## config.mk

```make
export PLATFORM = ihp-sg13g2
export DESIGN_NAME = regfile_write_arbiter
export DESIGN_NICKNAME = d
export VERILOG_FILES = /design/src/rtl/regfile_write_arbiter.sv
export SDC_FILE = /design/constraint.sdc
export NUM_CORES = 1
export LEC_CHECK = 0
export BUFFER_PORTS_ARGS = -buffer_cell sg13g2_buf_2
export CORE_MARGIN = 20
export CORE_UTILIZATION = 45
export DETAILED_ROUTE_END_ITERATION = 10
export PLACE_DENSITY = 0.75
export RECOVER_POWER = 50
export SLEW_MARGIN = 10
export SYNTH_ARGS = -nofsm -noshare
export SYNTH_HDL_FRONTEND = slang
export SYNTH_SLANG_ARGS = --single-unit
```

## constraint.sdc

```tcl
create_clock -name clk -period 2.1 [get_ports clk]
set_input_delay 0.105 -clock clk [delete_from_list [all_inputs] [get_ports clk]]
set_output_delay 0.105 -clock clk [all_outputs]
set_load 0.05 [all_outputs]
```

## src/rtl/regfile_write_arbiter.sv

```systemverilog
// ============================================================================
//  regfile_write_arbiter : round-robin share of the register-file write port
//  between ALU (A) and memory (M) writeback, with byte/halfword RMW merging.
//  Revision 1.0
// ============================================================================
`default_nettype none

module regfile_write_arbiter #(
   parameter int DATA_W = 32,
   parameter int ADDR_W = 5
) (
   input  logic              clk,
   input  logic              rst_n,
   input  logic              a_valid,
   output logic              a_ready,
   input  logic [ADDR_W-1:0] a_addr,
   input  logic [DATA_W-1:0] a_data,
   input  logic [1:0]        a_size,
   input  logic              m_valid,
   output logic              m_ready,
   input  logic [ADDR_W-1:0] m_addr,
   input  logic [DATA_W-1:0] m_data,
   input  logic [1:0]        m_size,
   output logic [ADDR_W-1:0] rf_rd_addr,
   input  logic [DATA_W-1:0] rf_rd_data,
   output logic              rf_wr_en,
   output logic [ADDR_W-1:0] rf_wr_addr,
   output logic [DATA_W-1:0] rf_wr_data,
   output logic              busy
);

   localparam logic [1:0] SIZE_BYTE = 2'b01;
   localparam logic [1:0] SIZE_HALF = 2'b10;
   localparam logic [DATA_W-1:0] BYTE_MASK = DATA_W'(8'hFF);
   localparam logic [DATA_W-1:0] HALF_MASK = DATA_W'(16'hFFFF);

   typedef enum logic [0:0] {
      S_IDLE = 1'b0,
      S_RMW  = 1'b1
   } state_t;

   state_t            state_q, state_d;
   logic              last_m_q, last_m_d;
   logic [ADDR_W-1:0] lat_addr_q, lat_addr_d;
   logic [DATA_W-1:0] lat_data_q, lat_data_d;
   logic              lat_half_q, lat_half_d;
   logic [ADDR_W-1:0] rd_addr_q, rd_addr_d;
   logic              wr_en_q, wr_en_d;
   logic [ADDR_W-1:0] wr_addr_q, wr_addr_d;
   logic [DATA_W-1:0] wr_data_q, wr_data_d;

   logic              idle;
   logic              xfer_a, xfer_m;
   logic [ADDR_W-1:0] sel_addr;
   logic [DATA_W-1:0] sel_data;
   logic [1:0]        sel_size;
   logic              sel_partial;
   logic [DATA_W-1:0] merge_mask;
   logic [DATA_W-1:0] merged;

   // Readies are gated by rst_n so neither requester sees a grant while reset is held.
   assign idle    = (state_q == S_IDLE);
   assign a_ready = rst_n & idle & a_valid & (~m_valid | last_m_q);
   assign m_ready = rst_n & idle & m_valid & (~a_valid | ~last_m_q);

   assign xfer_a = a_valid & a_ready;
   assign xfer_m = m_valid & m_ready;

   assign sel_addr    = xfer_a ? a_addr : m_addr;
   assign sel_data    = xfer_a ? a_data : m_data;
   assign sel_size    = xfer_a ? a_size : m_size;
   assign sel_partial = (sel_size == SIZE_BYTE) || (sel_size == SIZE_HALF);

   assign merge_mask = lat_half_q ? HALF_MASK : BYTE_MASK;
   assign merged     = (rf_rd_data & ~merge_mask) | (lat_data_q & merge_mask);

   always_comb begin
      state_d    = state_q;
      last_m_d   = last_m_q;
      lat_addr_d = lat_addr_q;
      lat_data_d = lat_data_q;
      lat_half_d = lat_half_q;
      rd_addr_d  = rd_addr_q;
      wr_en_d    = 1'b0;
      wr_addr_d  = wr_addr_q;
      wr_data_d  = wr_data_q;

      case (state_q)
         S_IDLE: begin
            if (xfer_a || xfer_m) begin
               last_m_d = xfer_m;
               if (sel_partial) begin
                  rd_addr_d  = sel_addr;
                  lat_addr_d = sel_addr;
                  lat_data_d = sel_data;
                  lat_half_d = (sel_size == SIZE_HALF);
                  state_d    = S_RMW;
               end else if (sel_addr != '0) begin
                  wr_en_d   = 1'b1;
                  wr_addr_d = sel_addr;
                  wr_data_d = sel_data;
               end
            end
         end
         S_RMW: begin
            // rf_rd_data already reflects any write issued just before acceptance.
            state_d = S_IDLE;
            if (lat_addr_q != '0) begin
               wr_en_d   = 1'b1;
               wr_addr_d = lat_addr_q;
               wr_data_d = merged;
            end
         end
         default: state_d = S_IDLE;
      endcase
   end

   always_ff @(posedge clk or negedge rst_n) begin
      if (!rst_n) begin
         state_q    <= S_IDLE;
         last_m_q   <= 1'b1;
         lat_addr_q <= '0;
         lat_data_q <= '0;
         lat_half_q <= 1'b0;
         rd_addr_q  <= '0;
         wr_en_q    <= 1'b0;
         wr_addr_q  <= '0;
         wr_data_q  <= '0;
      end else begin
         state_q    <= state_d;
         last_m_q   <= last_m_d;
         lat_addr_q <= lat_addr_d;
         lat_data_q <= lat_data_d;
         lat_half_q <= lat_half_d;
         rd_addr_q  <= rd_addr_d;
         wr_en_q    <= wr_en_d;
         wr_addr_q  <= wr_addr_d;
         wr_data_q  <= wr_data_d;
      end
   end

   assign rf_rd_addr = rd_addr_q;
   assign rf_wr_en   = wr_en_q;
   assign rf_wr_addr = wr_addr_q;
   assign rf_wr_data = wr_data_q;
   assign busy       = (state_q == S_RMW);

endmodule

`default_nettype wire
```

---- Yosys cells after proc, flatten, opt, wreduce, memory -nomap -nowiden ----
Index checks and enable logic that the tools add are counted.
operators by class
  equality and inequality tests ........... 6
  reduce and logical (&&, ||, !) cells .... 7
  muxes and demuxes ....................... 22
  bitwise gates (word level) .............. 17
operators by type and width
  cell                                                 number
  2-to-1 mux 32 bit                                    5
  one-hot mux 32 bit (2 select lines)                  1
  AND 32 x 16 -> 32 bit                                1
  AND 32 bit                                           1
  NOT 16 -> 32 bit                                     1
  OR 32 bit                                            1
  2-to-1 mux 5 bit                                     5
  2-to-1 mux 16 bit                                    1
  one-hot mux 5 bit (2 select lines)                   1
  nonzero test 5 bit                                   2
  AND 1 bit                                            7
  2-to-1 mux 1 bit                                     6
  != test 2 x 1 -> 1 bit, second input constant        3
  NOT 1 bit                                            4
  one-hot mux 1 bit (2 select lines)                   2
  AND reduction 4 bit                                  1
  AND reduction 3 bit                                  1
  equality test 2 x 1 -> 1 bit, second input constant  1
  equality test 2 bit, second input constant           1
  logical OR 1 bit                                     2
  2-to-1 mux 2 bit                                     1
  != test 2 bit, second input constant                 1
  OR 1 bit                                             2
  AND reduction 2 bit                                  1
word-level totals
  register bits ........................... 78
  word-level logic and storage cells ...... 60

---- Longest topological paths before layout ----
Gate-level depths: netlist of run 1.
  word-level depth ........................ 11
  depth in mapped cells ................... 9

---- Worst setup path after synthesis of run 1 ----
OpenSTA, ideal clock, no wires.
  kind .................................... reg-to-reg
  start ................................... register state_q, in the netlist busy
  end ..................................... register wr_data_q[23], in the netlist rf_wr_data[23]
  stages on the path, launching flop included .. 10
  path slack .............................. 0.631 ns
  arrival ................................. 1.348 ns
  period minus slack after synthesis ...... 1.469 ns
  buffers on the path ..................... 2
  cell sequence ........................... dfrbpq_1 -> nor2b_2 -> nand3_1 -> inv_1 -> buf_2 -> buf_1 -> and2_1 -> a21oi_1 -> o21ai_1 -> mux2_1
between the ends
  cells in the longest elaborated chain, start to end .. 10
ends and longest elaborated chain
  what                                                                                                RTL line  source
  start, declared                                                                                     42        state_t state_q, state_d;
  start signal, assigned                                                                              130       state_q <= state_d;
  NOT 1 bit (no source line) (*)                                                                      --
  AND 1 bit (*) (3 in series)                                                                         63        assign a_ready = rst_n & idle & a_valid & (~m_valid | last_m_q);
  net a_ready                                                                                         15        output logic a_ready,
  AND 1 bit (*)                                                                                       66        assign xfer_a = a_valid & a_ready;
  2-to-1 mux 2 bit / 2-to-1 mux 32 bit (equally long branches)                                        71, 70
  equality test 2 x 1 -> 1 bit (tied with other cells)                                                72        assign sel_partial = (sel_size == SIZE_BYTE) || (sel_size == SIZE_HALF);
  logical OR 1 bit / 2-to-1 mux 32 bit (equally long branches)                                        72, 92
  != test 2 bit (no source line) / 2-to-1 mux 32 bit (equally long branches)                          --
  AND reduction 4 bit (no source line) / one-hot mux 32 bit (2 select lines) (equally long branches)  --
  end signal, assigned                                                                                138       wr_data_q <= wr_data_d;
  end, declared                                                                                       50        logic [DATA_W-1:0] wr_data_q, wr_data_d;
The timed path passes the listed nets; every way through them passes the cells marked *. The select of a mux whose other input is x is not followed.
A chain may end at the register's enable or synchronous reset.

---- Worst setup path in the final report of run 1 ----
  start ................................... register state_q, in the netlist busy
  end ..................................... register wr_data_q[3], in the netlist rf_wr_data[3]
between the ends
  cells in the longest elaborated chain, start to end .. 10
ends and longest elaborated chain
  what                                                                                                RTL line
  NOT 1 bit (no source line)                                                                          --
  AND 1 bit                                                                                           63, 64
  AND 1 bit (2 in series)                                                                             63
  AND 1 bit                                                                                           66
  2-to-1 mux 2 bit / 2-to-1 mux 32 bit (equally long branches)                                        71, 70
  equality test 2 x 1 -> 1 bit (tied with other cells)                                                72
  logical OR 1 bit / 2-to-1 mux 32 bit (equally long branches)                                        72, 92
  != test 2 bit (no source line) / 2-to-1 mux 32 bit (equally long branches)                          --
  AND reduction 4 bit (no source line) / one-hot mux 32 bit (2 select lines) (equally long branches)  --
Several ways; a longest one is shown, not always the timed one. The select of a mux whose other input is x is not followed.

==> results of run 1 <==
[per-layer routing]
layer | global-route usage (%) | wire [µm]
Metal2 | 20.1 | 7510
Metal3 | 12.8 | 6500
Metal4 | 0 | 162
Metal5 | 0 | 0
[final cells by class]
class	count	share of cell area, %
multi-input cells	243	35.2
clock buffers	17	4.95
repair buffers	198	21.1
flip-flops and latches	62	38.4
clock inverters	2	0.138
inverters	3	0.206
[power groups by stage]
stage	sequential, W	clock, W	combinational (W)
finish	0.00246	0.000900	0.00163
global route	0.00251	0.000969	0.00174
CTS	0.00247	0.000913	0.00171
detailed placement	0.00248	0	0.00170
global placement	0.00247	0	0.00168
floorplan	0.00308	0	0.000553
[sequential cells by signal, summed over array words and instances, names as in the netlist]
register / cells
busy: 1
rf_wr_data: 32
lat_data_q: 16
last_m_q: 1
rf_rd_addr: 5
rf_wr_addr: 5
lat_half_q: 1
rf_wr_en: 1
[worst register-to-register path, stage by stage, from the launching register on]
cell and delay, ns:
dfrbpq_1 0.20, nor2b_2 0.08, nand3_1 0.11, buf_1 0.18, nor3_1 0.16, a21oi_1 0.07, o21ai_1 0.12, buf_1 0.18
buf_1 0.27, mux2_1 0.22
[stage by stage]
stage	cell area, µm²	instances	worst slack [ns]	utilization (%)
finish	7910	525	0.388	60.3
global route	7910	525	0.227	60.3
CTS	7960	525	0.379	60.7
detailed placement	7540	505	0.262	57.5
global placement	7540	505	0.376	57.5
floorplan	6070	333	0.631	-
[how the worst max path moves through the flow]
stage,cells past startpoint,to,startpoint,slack (ns)
floorplan,9,rf_wr_data[23],busy,0.63
global placement,10,rf_wr_data[4],rst_n,0.38
detailed placement,10,rf_wr_data[6],rst_n,0.26
CTS,9,rf_wr_data[31],busy,0.38
global route,9,rf_wr_data[3],busy,0.23
finish,9,rf_wr_data[3],busy,0.39
[logic make-up after synthesis]
| group | Yosys count | share of synthesized area (%) |
|---|---|---|
| xor gates and xnor gates | 2 | 0.479 |
| buffers and inverters | 28 | 4.01 |
| DFF | 62 | 50.1 |
| and+or+nand+nor | 93 | 13.0 |
| AOI/OAI and AO/OA | 80 | 12.1 |
| muxes | 68 | 20.3 |
[cells in the final DEF (no fill, tap or decap)]
| cell | n |
|---|---|
| a22oi_1 | 1 |
| mux2_1 | 68 |
| a21oi_1 | 35 |
| buf_8 | 16 |
| nand2_1 | 34 |
| or4_1 | 1 |
| buf_4 | 1 |
| nor2b_2 | 1 |
| nor3_1 | 2 |
| dfrbpq_1 | 62 |
| or2_1 | 2 |
| nor2_1 | 9 |
| xor2_1 | 1 |
| nor4_1 | 2 |
| inv_1 | 5 |
| a21o_1 | 1 |
| buf_1 | 72 |
| and2_1 | 25 |
| nor2b_1 | 3 |
| nand2b_1 | 9 |
| xnor2_1 | 1 |
| nand3_1 | 1 |
| buf_2 | 125 |
| o21ai_1 | 43 |
| nand3b_1 | 2 |
| or3_1 | 1 |
| nand4_1 | 1 |
| dlygate4sd3_1 | 1 |
==> results by group, run 1 <==
Clock tree
  • TritonCTS Buffers: 17
  • Root Buffer: buf_4
  • Clock latency on the worst-skew pair: 0.33 ns
  • Setup Fix Bufs, Post-CTS: 0
  • Clock Tree Buf Depth: 2
  • Resized cells post-CTS: 0
  • H-tree Lvls: 4
  • CTS Hold Bufs: 1
  • CTS Sinks: 62
  • Clk slew on worst S/H paths: 0.03 ns
  • CTS tree: built

STA
  • Min Tclk post-route: 1.71 ns
  • Worst slew pin tran: 0.398 ns
  • Final hold violations: 0
  • Fin crit share: 81.5%
  • RSZ-0062 raised after global routing: false
  • Final number of setup-violating endpoints: 0
  • Sum Neg Setup Slack: 0 ns
  • F_max: 584 MHz
  • Relative slew slack: 84.1%
  • Max-fanout violation count: 1
  • Slew Limit Fails: 0
  • Skew final: 0.00223 ns
  • Fin Hold WS: 0.0147 ns

Logic synthesis
  • Most frequently used flop master after synthesis: dfrbpq_1
  • Cell variety after synth: 27
  • Synth top area cells: dfrbpq_1 50%, mux2_1 20%, o21ai_1 6.4%, a21oi_1 5.2%, nand2_1 4.1%
  • Synthesized cell area: 6070 µm²
  • Yosys warns: 1
  • #FFs+latches synth: 62
  • Synth Instances: 333
  • Syn_area_per_cell: 18.2 µm²
  • Count leader, synth: mux2_1
  • Post-synth top area share: 50.1%
  • Commonest cells post-synth: 68 x mux2_1, 62 x dfrbpq_1, 43 x o21ai_1
  • Mapped Nets: 447
  • Synth area leader: dfrbpq_1
  • Sequential cell area fraction in the yosys report: 50.1%

Floorplan
  • Initial core utilization: 46.2%
  • Core area: 13100 µm²
  • Die width: 156 µm
  • Top Ports: 160
  • Site Rows: 30
  • Die height: 156 µm
  • Die ar.: 24400 µm²
  • N_taps: 0

Power and ir drop
  • Max IR drop VDD: 0.00864 V
  • Flop pwr share: 49.3%
  • Total power draw: 0.00500 W
  • Net switching power: 0.00155 W
  • Internal power: 0.00345 W
  • Comb pwr share: 32.7%
  • Leakage: 377 nW
  • Sw frac: 31.0%
  • Clock share of power: 18.0%
  • Pwr/cell area: 631 nW/µm²

Final layout
  • Share of cells above drive strength 1: 27.2%
  • Layout filler cell count: 706
  • Seq. cell area: 3040 µm²
  • # nets final: 639
  • Area grow syn2layout: 30.5%
  • Number of diodes: 0
  • Area used by multi-input combinational logic: 2790 µm²

Setup path
  • Most used cell, CP: buf_1
  • Buf/Inv on CP: 3
  • Setup Crit Path Kind: reg -> reg
  • Crit path cell chain: nor2b_2 -> nand3_1 -> buf_1 -> nor3_1 -> a21oi_1 -> o21ai_1 -> buf_1 -> buf_1 -> mux2_1
  • Worst R2R Start: busy
  • Worst stage delay on the critical path: 0.27 ns
  • CP arrival: 1.93 ns
  • Crit start category: flop
  • Top Family by Delay on Critical Path: buffers and inverters
  • Crit-path slowest cell: buf_1
  • Reg-to-reg endpoint: rf_wr_data[3]
  • Critical-path maximum fanout: 8
  • Crit path capture type: flop
  • Reg2Reg Setup Slack: 0.39 ns
  • Data required time of the critical path: 2.32 ns
  • Path depth of the worst reg2reg path: 9

Global route
  • Pin count of the biggest net entering global routing: 17
  • Vias in the first global route: 3190
  • First-pass GRT wire length: 21300 µm
  • Remaining Overflow, GRT: 0
  • GRT Resource Usage Total: 8.02%
  • Initial antenna violation count: 0

Worst hold path
  • HP Class: in -> reg
  • WHS Endpoint: lat_data_q[7]
  • Hold_sp: m_data[7]
  • Cell count of the worst hold path: 3

Route
  • Residual DRC count: 0
  • Vias/cell: 5.63
  • Initial DRC Count: 104
  • Wire per inst: 27.0 µm
  • Via count: 2956
  • Total Wirelength: 14200 µm
  • First drt pass iteration count: 4
  • Antenna viol nets, final: 0

Run status
  • Failing checks: max-fanout violations
  • Status: finished, violations left

Placement
  • PortBufs: 151
  • Final HPWL DP: 11700 µm
  • Routability cong.: 0.585

Run
  • Max Cap Violations: 0
Power figures use the tool's default switching activity.
==> run 2: changes to the inputs <==
==> constraint.sdc (replaced) <==
create_clock -name clk -period 1.7 [get_ports clk]
set_input_delay 0.085 -clock clk [delete_from_list [all_inputs] [get_ports clk]]
set_output_delay 0.085 -clock clk [all_outputs]
set_load 0.05 [all_outputs]
==> run 2 against run 1 <==
  * The flow still finishes with violations (max-fanout violations)
  * Hold slack worse by 0.0089 ns
  * Worst setup slack worse by 0.28 ns
  * Critical endpoint is now rf_wr_data[16]
  * Die area stayed put
  * Routed wire length is 0.21% higher
  * Sequential power is 24% higher
  * Clock power is 23% higher
  * Combinational power is 29% higher
  * Power is 25% higher
  * Sequential cell count stayed put
  * Final cell count is 0.76% higher
==> results by group, run 2 (synthesis gave the netlist of run 1 again) <==
Run status
  • Status: finished, violations left
  • Failing checks: max-fanout violations

Setup path
  • Setup Crit Path Kind: in -> reg
  • Crit path capture type: flop
  • Top Family by Delay on Critical Path: buffers and inverters
  • CP arrival: 1.80 ns
  • Crit-path slowest cell: dlygate4sd3_1
  • Buf/Inv on CP: 5
  • Worst stage delay on the critical path: 0.35 ns
  • Most used cell, CP: buf_2
  • Data required time of the critical path: 1.91 ns
  • Crit path cell chain: dlygate4sd3_1 -> buf_2 -> nor2b_2 -> nand3_1 -> buf_1 -> nor3_1 -> a21oi_1 -> o21ai_1 -> buf_2 -> buf_2 -> mux2_1
  • Crit start category: input port
  • Critical-path maximum fanout: 7

Placement
  • Final HPWL DP: 11800 µm
  • PortBufs: 151
  • Routability cong.: 0.580

Global route
  • Initial antenna violation count: 0
  • GRT Resource Usage Total: 7.96%
  • Pin count of the biggest net entering global routing: 17
  • First-pass GRT wire length: 21400 µm
  • Remaining Overflow, GRT: 0
  • Vias in the first global route: 3159

STA
  • Worst slew pin tran: 0.226 ns
  • Fin crit share: 93.6%
  • Min Tclk post-route: 1.59 ns
  • Slew Limit Fails: 0
  • Final number of setup-violating endpoints: 0
  • Max-fanout violation count: 1
  • RSZ-0062 raised after global routing: true
  • Final hold violations: 0
  • Skew final: 0.00438 ns
  • Relative slew slack: 91.0%
  • Sum Neg Setup Slack: 0 ns
  • F_max: 629 MHz

Power and ir drop
  • Leakage: 370 nW
  • Pwr/cell area: 777 nW/µm²
  • Max IR drop VDD: 0.00814 V

Floorplan
  • N_taps: 0
  • Initial core utilization: 46.2%
  • Die height: 156 µm
  • Site Rows: 30
  • Die ar.: 24400 µm²
  • Die width: 156 µm
  • Top Ports: 160
  • Core area: 13100 µm²

Final layout
  • Commonest non-fill, non-tap cell in the layout: buf_2
  • Commonest cells after routing, fill and taps aside: 156 x buf_2, 68 x mux2_1, 62 x dfrbpq_1
  • Share of cells above drive strength 1: 33.3%
  • Area grow syn2layout: 32.7%
  • Max FFs per register: 32
  • # nets final: 643
  • Layout Utilization: 61.4%
  • Layout filler cell count: 709
  • Number of diodes: 0

Clock tree
  • Clock Tree Buf Depth: 2
  • Root Buffer: buf_4
  • CTS tree: built
  • H-tree Lvls: 4
  • Clock latency on the worst-skew pair: 0.33 ns
  • CTS Sinks: 62
  • TritonCTS Buffers: 17
  • Clk slew on worst S/H paths: 0.03 ns

Route
  • Residual DRC count: 0
  • Wire per inst: 26.8 µm
  • Initial DRC Count: 139
  • First drt pass iteration count: 4
  • Total Wirelength: 14200 µm
  • Antenna viol nets, final: 0
  • Vias/cell: 5.57
  • Via count: 2947

Run
  • Max Cap Violations: 0

Worst hold path
  • HP Class: in -> reg
run 2: cell types whose count changed in the layout (fill, tap and decap cells not counted), sizes merged:
cell         change
dlygate4sd3      +4
run 2: worst register-to-register path: stages (launching register included):
cell and delay (ns):
dfrbpq_1 0.21, nor2b_2 0.09, nand3_1 0.11, buf_1 0.15, nor3_1 0.13, a21oi_1 0.05, o21ai_1 0.15, buf_2 0.16
buf_2 0.15, mux2_1 0.18
run 2: path summary, 6_finish.rpt:
path | startpoint | to | slack, ns | depth (start not counted)
hold reg to reg | lat_data_q[3] | lat_data_q[3] | 0.29 | 2
min in group asynchronous | rst_n | last_m_q | 0.35 | 2
max in group asynchronous | rst_n | lat_data_q[0] | 0.30 | 6
setup reg to reg | busy | rf_wr_data[16] | 0.19 | 9
setup / recovery | rst_n | rf_wr_data[16] | 0.11 | 11
hold / removal | m_data[0] | lat_data_q[0] | 0.006 | 3
run 2: repair_timing:
item | 4_1_cts | 5_1_grt
resized for setup | 0 | 5
endpoints found under the hold margin | 6 | 0
setup buffers | 0 | 1
setup endpoints to repair | 0 | 31
hold buffers | 5 | 0
run 2: layer usage:
metal   part of all wire, %  routed length, µm  global-route usage, %
Metal2                   53               7480                   19.6
Metal4                  2.0                290                      0
Metal5                    0                  0                      0
Metal3                   45               6430                   13.0
run 2: area by class of cell:
type,count,area (µm²),share of cell area (%)
Sequential cell,62,3040,37.7
Multi-Input combinational cell,243,2790,34.6
Timing Repair Buffer,202,1810,22.5
Clock buffer,17,392,4.87
Inverter,3,16.3,0.203
Clock inverter,2,10.9,0.135
run 2: metrics by stage:
| stage | cells | power, W | hold WS (ns) | cell area, µm² | setup WS [ns] |
|---|---|---|---|---|---|
| after floorplan | 333 | 0.00449 | 0.182 | 6070 | 0.231 |
| after global placement | 504 | 0.00512 | 0.271 | 7540 | 0.106 |
| after detailed placement | 504 | 0.00517 | 0.276 | 7540 | 0.0843 |
| after CTS | 528 | 0.00630 | 0.000826 | 8030 | 0.0632 |
| after global routing | 529 | 0.00652 | 0.0120 | 8050 | 0.000835 |
| final | 529 | 0.00626 | 0.00579 | 8050 | 0.109 |
run 2: power breakdown:
group	switching, W	internal, W
combinational	0.00130	0.000806
clock	0.000401	0.000711
sequential	0.000220	0.00282
==> run 3: changes to the inputs <==
--- a/config.mk
+++ b/config.mk
@@ -5,11 +5,12 @@
 export SDC_FILE = /design/constraint.sdc
 export NUM_CORES = 1
 export LEC_CHECK = 0
+export ABC_AREA = 1
 export BUFFER_PORTS_ARGS = -buffer_cell sg13g2_buf_2
 export CORE_MARGIN = 20
 export CORE_UTILIZATION = 45
 export DETAILED_ROUTE_END_ITERATION = 10
-export PLACE_DENSITY = 0.75
+export PLACE_DENSITY = 0.73
 export RECOVER_POWER = 50
 export SLEW_MARGIN = 10
 export SYNTH_ARGS = -nofsm -noshare
==> run 3 against run 2 <==
  * The run still ends with max-fanout violations unresolved
  * Routed wire length is 14% higher
  * Synthesized cell count is 43% higher
  * Hold slack better by 0.020 ns
  * Global-route usage is 0.62 points higher
  * Clock power hardly changed
  * Clock skew is 0.00055 ns lower
  * Sequential power is 2% higher
  * Sequential share of layout area is 2.2 points lower
  * Critical path depth is 3 higher
  * Area after synthesis is 11% higher
  * Final cell count is 29% higher
  * Register-to-register slack hardly changed
  * Critical path type is now reg -> reg
  * Critical endpoint is now lat_data_q[14]
  * Largest cell class unchanged
  * Largest power group unchanged
==> results by group, run 3 <==
Placement
  • PortBufs: 151
  • Final HPWL DP: 13500 µm
  • Cell Area, Placed: 8180 µm²
  • Routability cong.: 0.556

Logic synthesis
  • #FFs+latches synth: 62
  • Synthesized cell area: 6710 µm²
  • Sequential cell area fraction in the yosys report: 45.3%
  • Mapped Nets: 589
  • Most frequently used flop master after synthesis: dfrbpq_1
  • Commonest cells post-synth: 137 x nand2_1, 62 x dfrbpq_1, 48 x o21ai_1
  • Yosys warns: 1
  • Synth area leader: dfrbpq_1
  • Synth Instances: 475
  • Synth top area cells: dfrbpq_1 45%, nand2_1 15%, o21ai_1 6.5%, nand3_1 6.2%, mux2_1 4.3%
  • Count leader, synth: nand2_1
  • Syn_area_per_cell: 14.1 µm²
  • Cell variety after synth: 21
  • Post-synth top area share: 45.3%

Setup path
  • Crit start category: flop
  • Worst stage delay on the critical path: 0.21 ns
  • Top Family by Delay on Critical Path: simple AND/OR/NAND/NOR gates
  • Setup Crit Path Kind: reg -> reg
  • Most used cell, CP: nand2_1
  • Crit path capture type: flop
  • Crit path cell chain: nand2_1 -> nand3_1 -> buf_1 -> nand2_1 -> nand2_1 -> inv_1 -> nand2_1 -> nand3_1 -> buf_4 -> nor2_2 -> buf_8 -> buf_1 -> nand2_1 -> o21ai_1
  • Critical-path maximum fanout: 7
  • Data required time of the critical path: 1.90 ns
  • Buf/Inv on CP: 5
  • CP arrival: 1.72 ns
  • Crit-path slowest cell: dfrbpq_1

Floorplan
  • Core area: 14300 µm²
  • Site Rows: 31
  • Initial core utilization: 47.0%
  • Die height: 162 µm
  • N_taps: 0
  • Die width: 162 µm
  • Top Ports: 160
  • Die ar.: 26300 µm²

Global route
  • First-pass GRT wire length: 25300 µm
  • Pin count of the biggest net entering global routing: 17
  • Remaining Overflow, GRT: 0
  • Vias in the first global route: 3786
  • GRT Resource Usage Total: 8.58%
  • Initial antenna violation count: 0

Clock tree
  • CTS Hold Bufs: 0
  • CTS Sinks: 62
  • Clk slew on worst S/H paths: 0.03 ns
  • Root Buffer: buf_4
  • H-tree Lvls: 4
  • TritonCTS Buffers: 17
  • Clock Tree Buf Depth: 2
  • CTS tree: built
  • Clock latency on the worst-skew pair: 0.33 ns

Route
  • Residual DRC count: 0
  • Metal4 routed WL: 283 µm
  • Routed Metal3 length: 6210 µm
  • Wire per inst: 23.9 µm
  • First drt pass iteration count: 4
  • Total Wirelength: 16200 µm
  • Via count: 3643
  • Antenna viol nets, final: 0
  • Wl on Metal2: 9710 µm
  • Vias/cell: 5.36
  • Initial DRC Count: 177
  • Highest Signal Layer: Metal5

Final layout
  • Area grow syn2layout: 27.5%
  • Final Instance Area: 8550 µm²
  • # nets final: 794
  • Max FFs per register: 32
  • Number of diodes: 0
  • Commonest non-fill, non-tap cell in the layout: nand2_1
  • Commonest cells after routing, fill and taps aside: 137 x nand2_1, 118 x buf_2, 95 x buf_1
  • Share of cells above drive strength 1: 23.2%

STA
  • Relative slew slack: 89.7%
  • Skew final: 0.00383 ns
  • Min Tclk post-route: 1.52 ns
  • Fin crit share: 89.2%
  • RSZ-0062 raised after global routing: false
  • Sum Neg Setup Slack: 0 ns
  • Slew Limit Fails: 0
  • Worst slew pin tran: 0.259 ns
  • F_max: 659 MHz
  • Final number of setup-violating endpoints: 0
  • Max-fanout violation count: 1
  • Final hold violations: 0

Run status
  • Status: finished, violations left
  • Failing checks: max-fanout violations

Power and ir drop
  • Leakage: 400 nW
  • Max IR drop VDD: 0.0170 V
  • Total power draw: 0.00651 W
  • Pwr/cell area: 761 nW/µm²

Worst hold path
  • HP Class: in -> reg

Run
  • Max Cap Violations: 0
==> run 3: logic make-up (layout without fill, tap and decap cells) <==
family,Yosys count,in the layout,synth area share (%)
muxes,16,16,4.33
AOI/OAI and AO/OA,81,81,11.1
buffers and inverters,67,272,9.60
and+or+nand+nor,249,249,29.7
DFF,62,62,45.3
==> run 3: cell type report <==
class	count	area, µm²
Inverter	33	183
Multi-Input combinational cell	346	3030
Timing Repair Buffer	220	1900
Clock buffer	17	392
Fill cell	854	5740
Sequential cell	62	3040
Clock inverter	2	10.9
==> run 3: path summary, 6_finish.rpt <==
kind                                start        endpoint  slack, ns  cells after the start
min reg2reg                 rf_wr_data[8]   rf_wr_data[8]       0.28                      2
max                              last_m_q  lat_data_q[14]       0.18                     14
max in group asynchronous           rst_n   rf_wr_data[3]       0.51                      6
min                        rf_rd_data[18]  rf_wr_data[18]       0.03                      5
max reg2reg                      last_m_q  lat_data_q[14]       0.18                     14
min in group asynchronous           rst_n   rf_rd_addr[2]       0.17                      2
==> run 3: through the flow <==
| stage | utilization (%) | hold WS, ns | instances | worst slack [ns] |
|---|---|---|---|---|
| 6_report | 59.9 | 0.0258 | 680 | 0.183 |
| 5_1_grt | 59.9 | 0.00690 | 680 | 0.0176 |
| 4_1_cts | 60.2 | 0.00356 | 680 | 0.0327 |
| 3_5_place_dp | 57.3 | 0.278 | 660 | 0.0195 |
| 3_3_place_gp | 57.3 | 0.275 | 660 | 0.0755 |
| 2_1_floorplan | - | 0.182 | 475 | 0.0234 |
==> run 3: tightest hold or removal path, cell delays in order <==
cell,delay [ns]
buf_2,0.06
nor2_1,0.06
a21oi_1,0.04
nand3_1,0.04
nand2_1,0.04
==> run 3: where the power goes <==
group	switching, W	internal (W)
logic	0.00161	0.000688
clock network	0.000398	0.000711
registers	0.000213	0.00288
total	0.00222	0.00428
==> run 3: routing by layer <==
layer   vias to the layer above  GRT usage [%]
Metal2                     1593           24.2
Metal1                     1991              -
Metal4                        2          0.105
Metal3                       57           11.6
Metal5                        -              0
==> run 3: timing repair <==
| item | in CTS | in global routing |
|---|---|---|
| gates resized for setup | 0 | 13 |
| setup endpoints to repair | 1 | 37 |
| endpoints found under the hold margin | 0 | 0 |
| setup buffers | 1 | 0 |
| gates cloned | 0 | 0 |
| pin swaps | 0 | 0 |
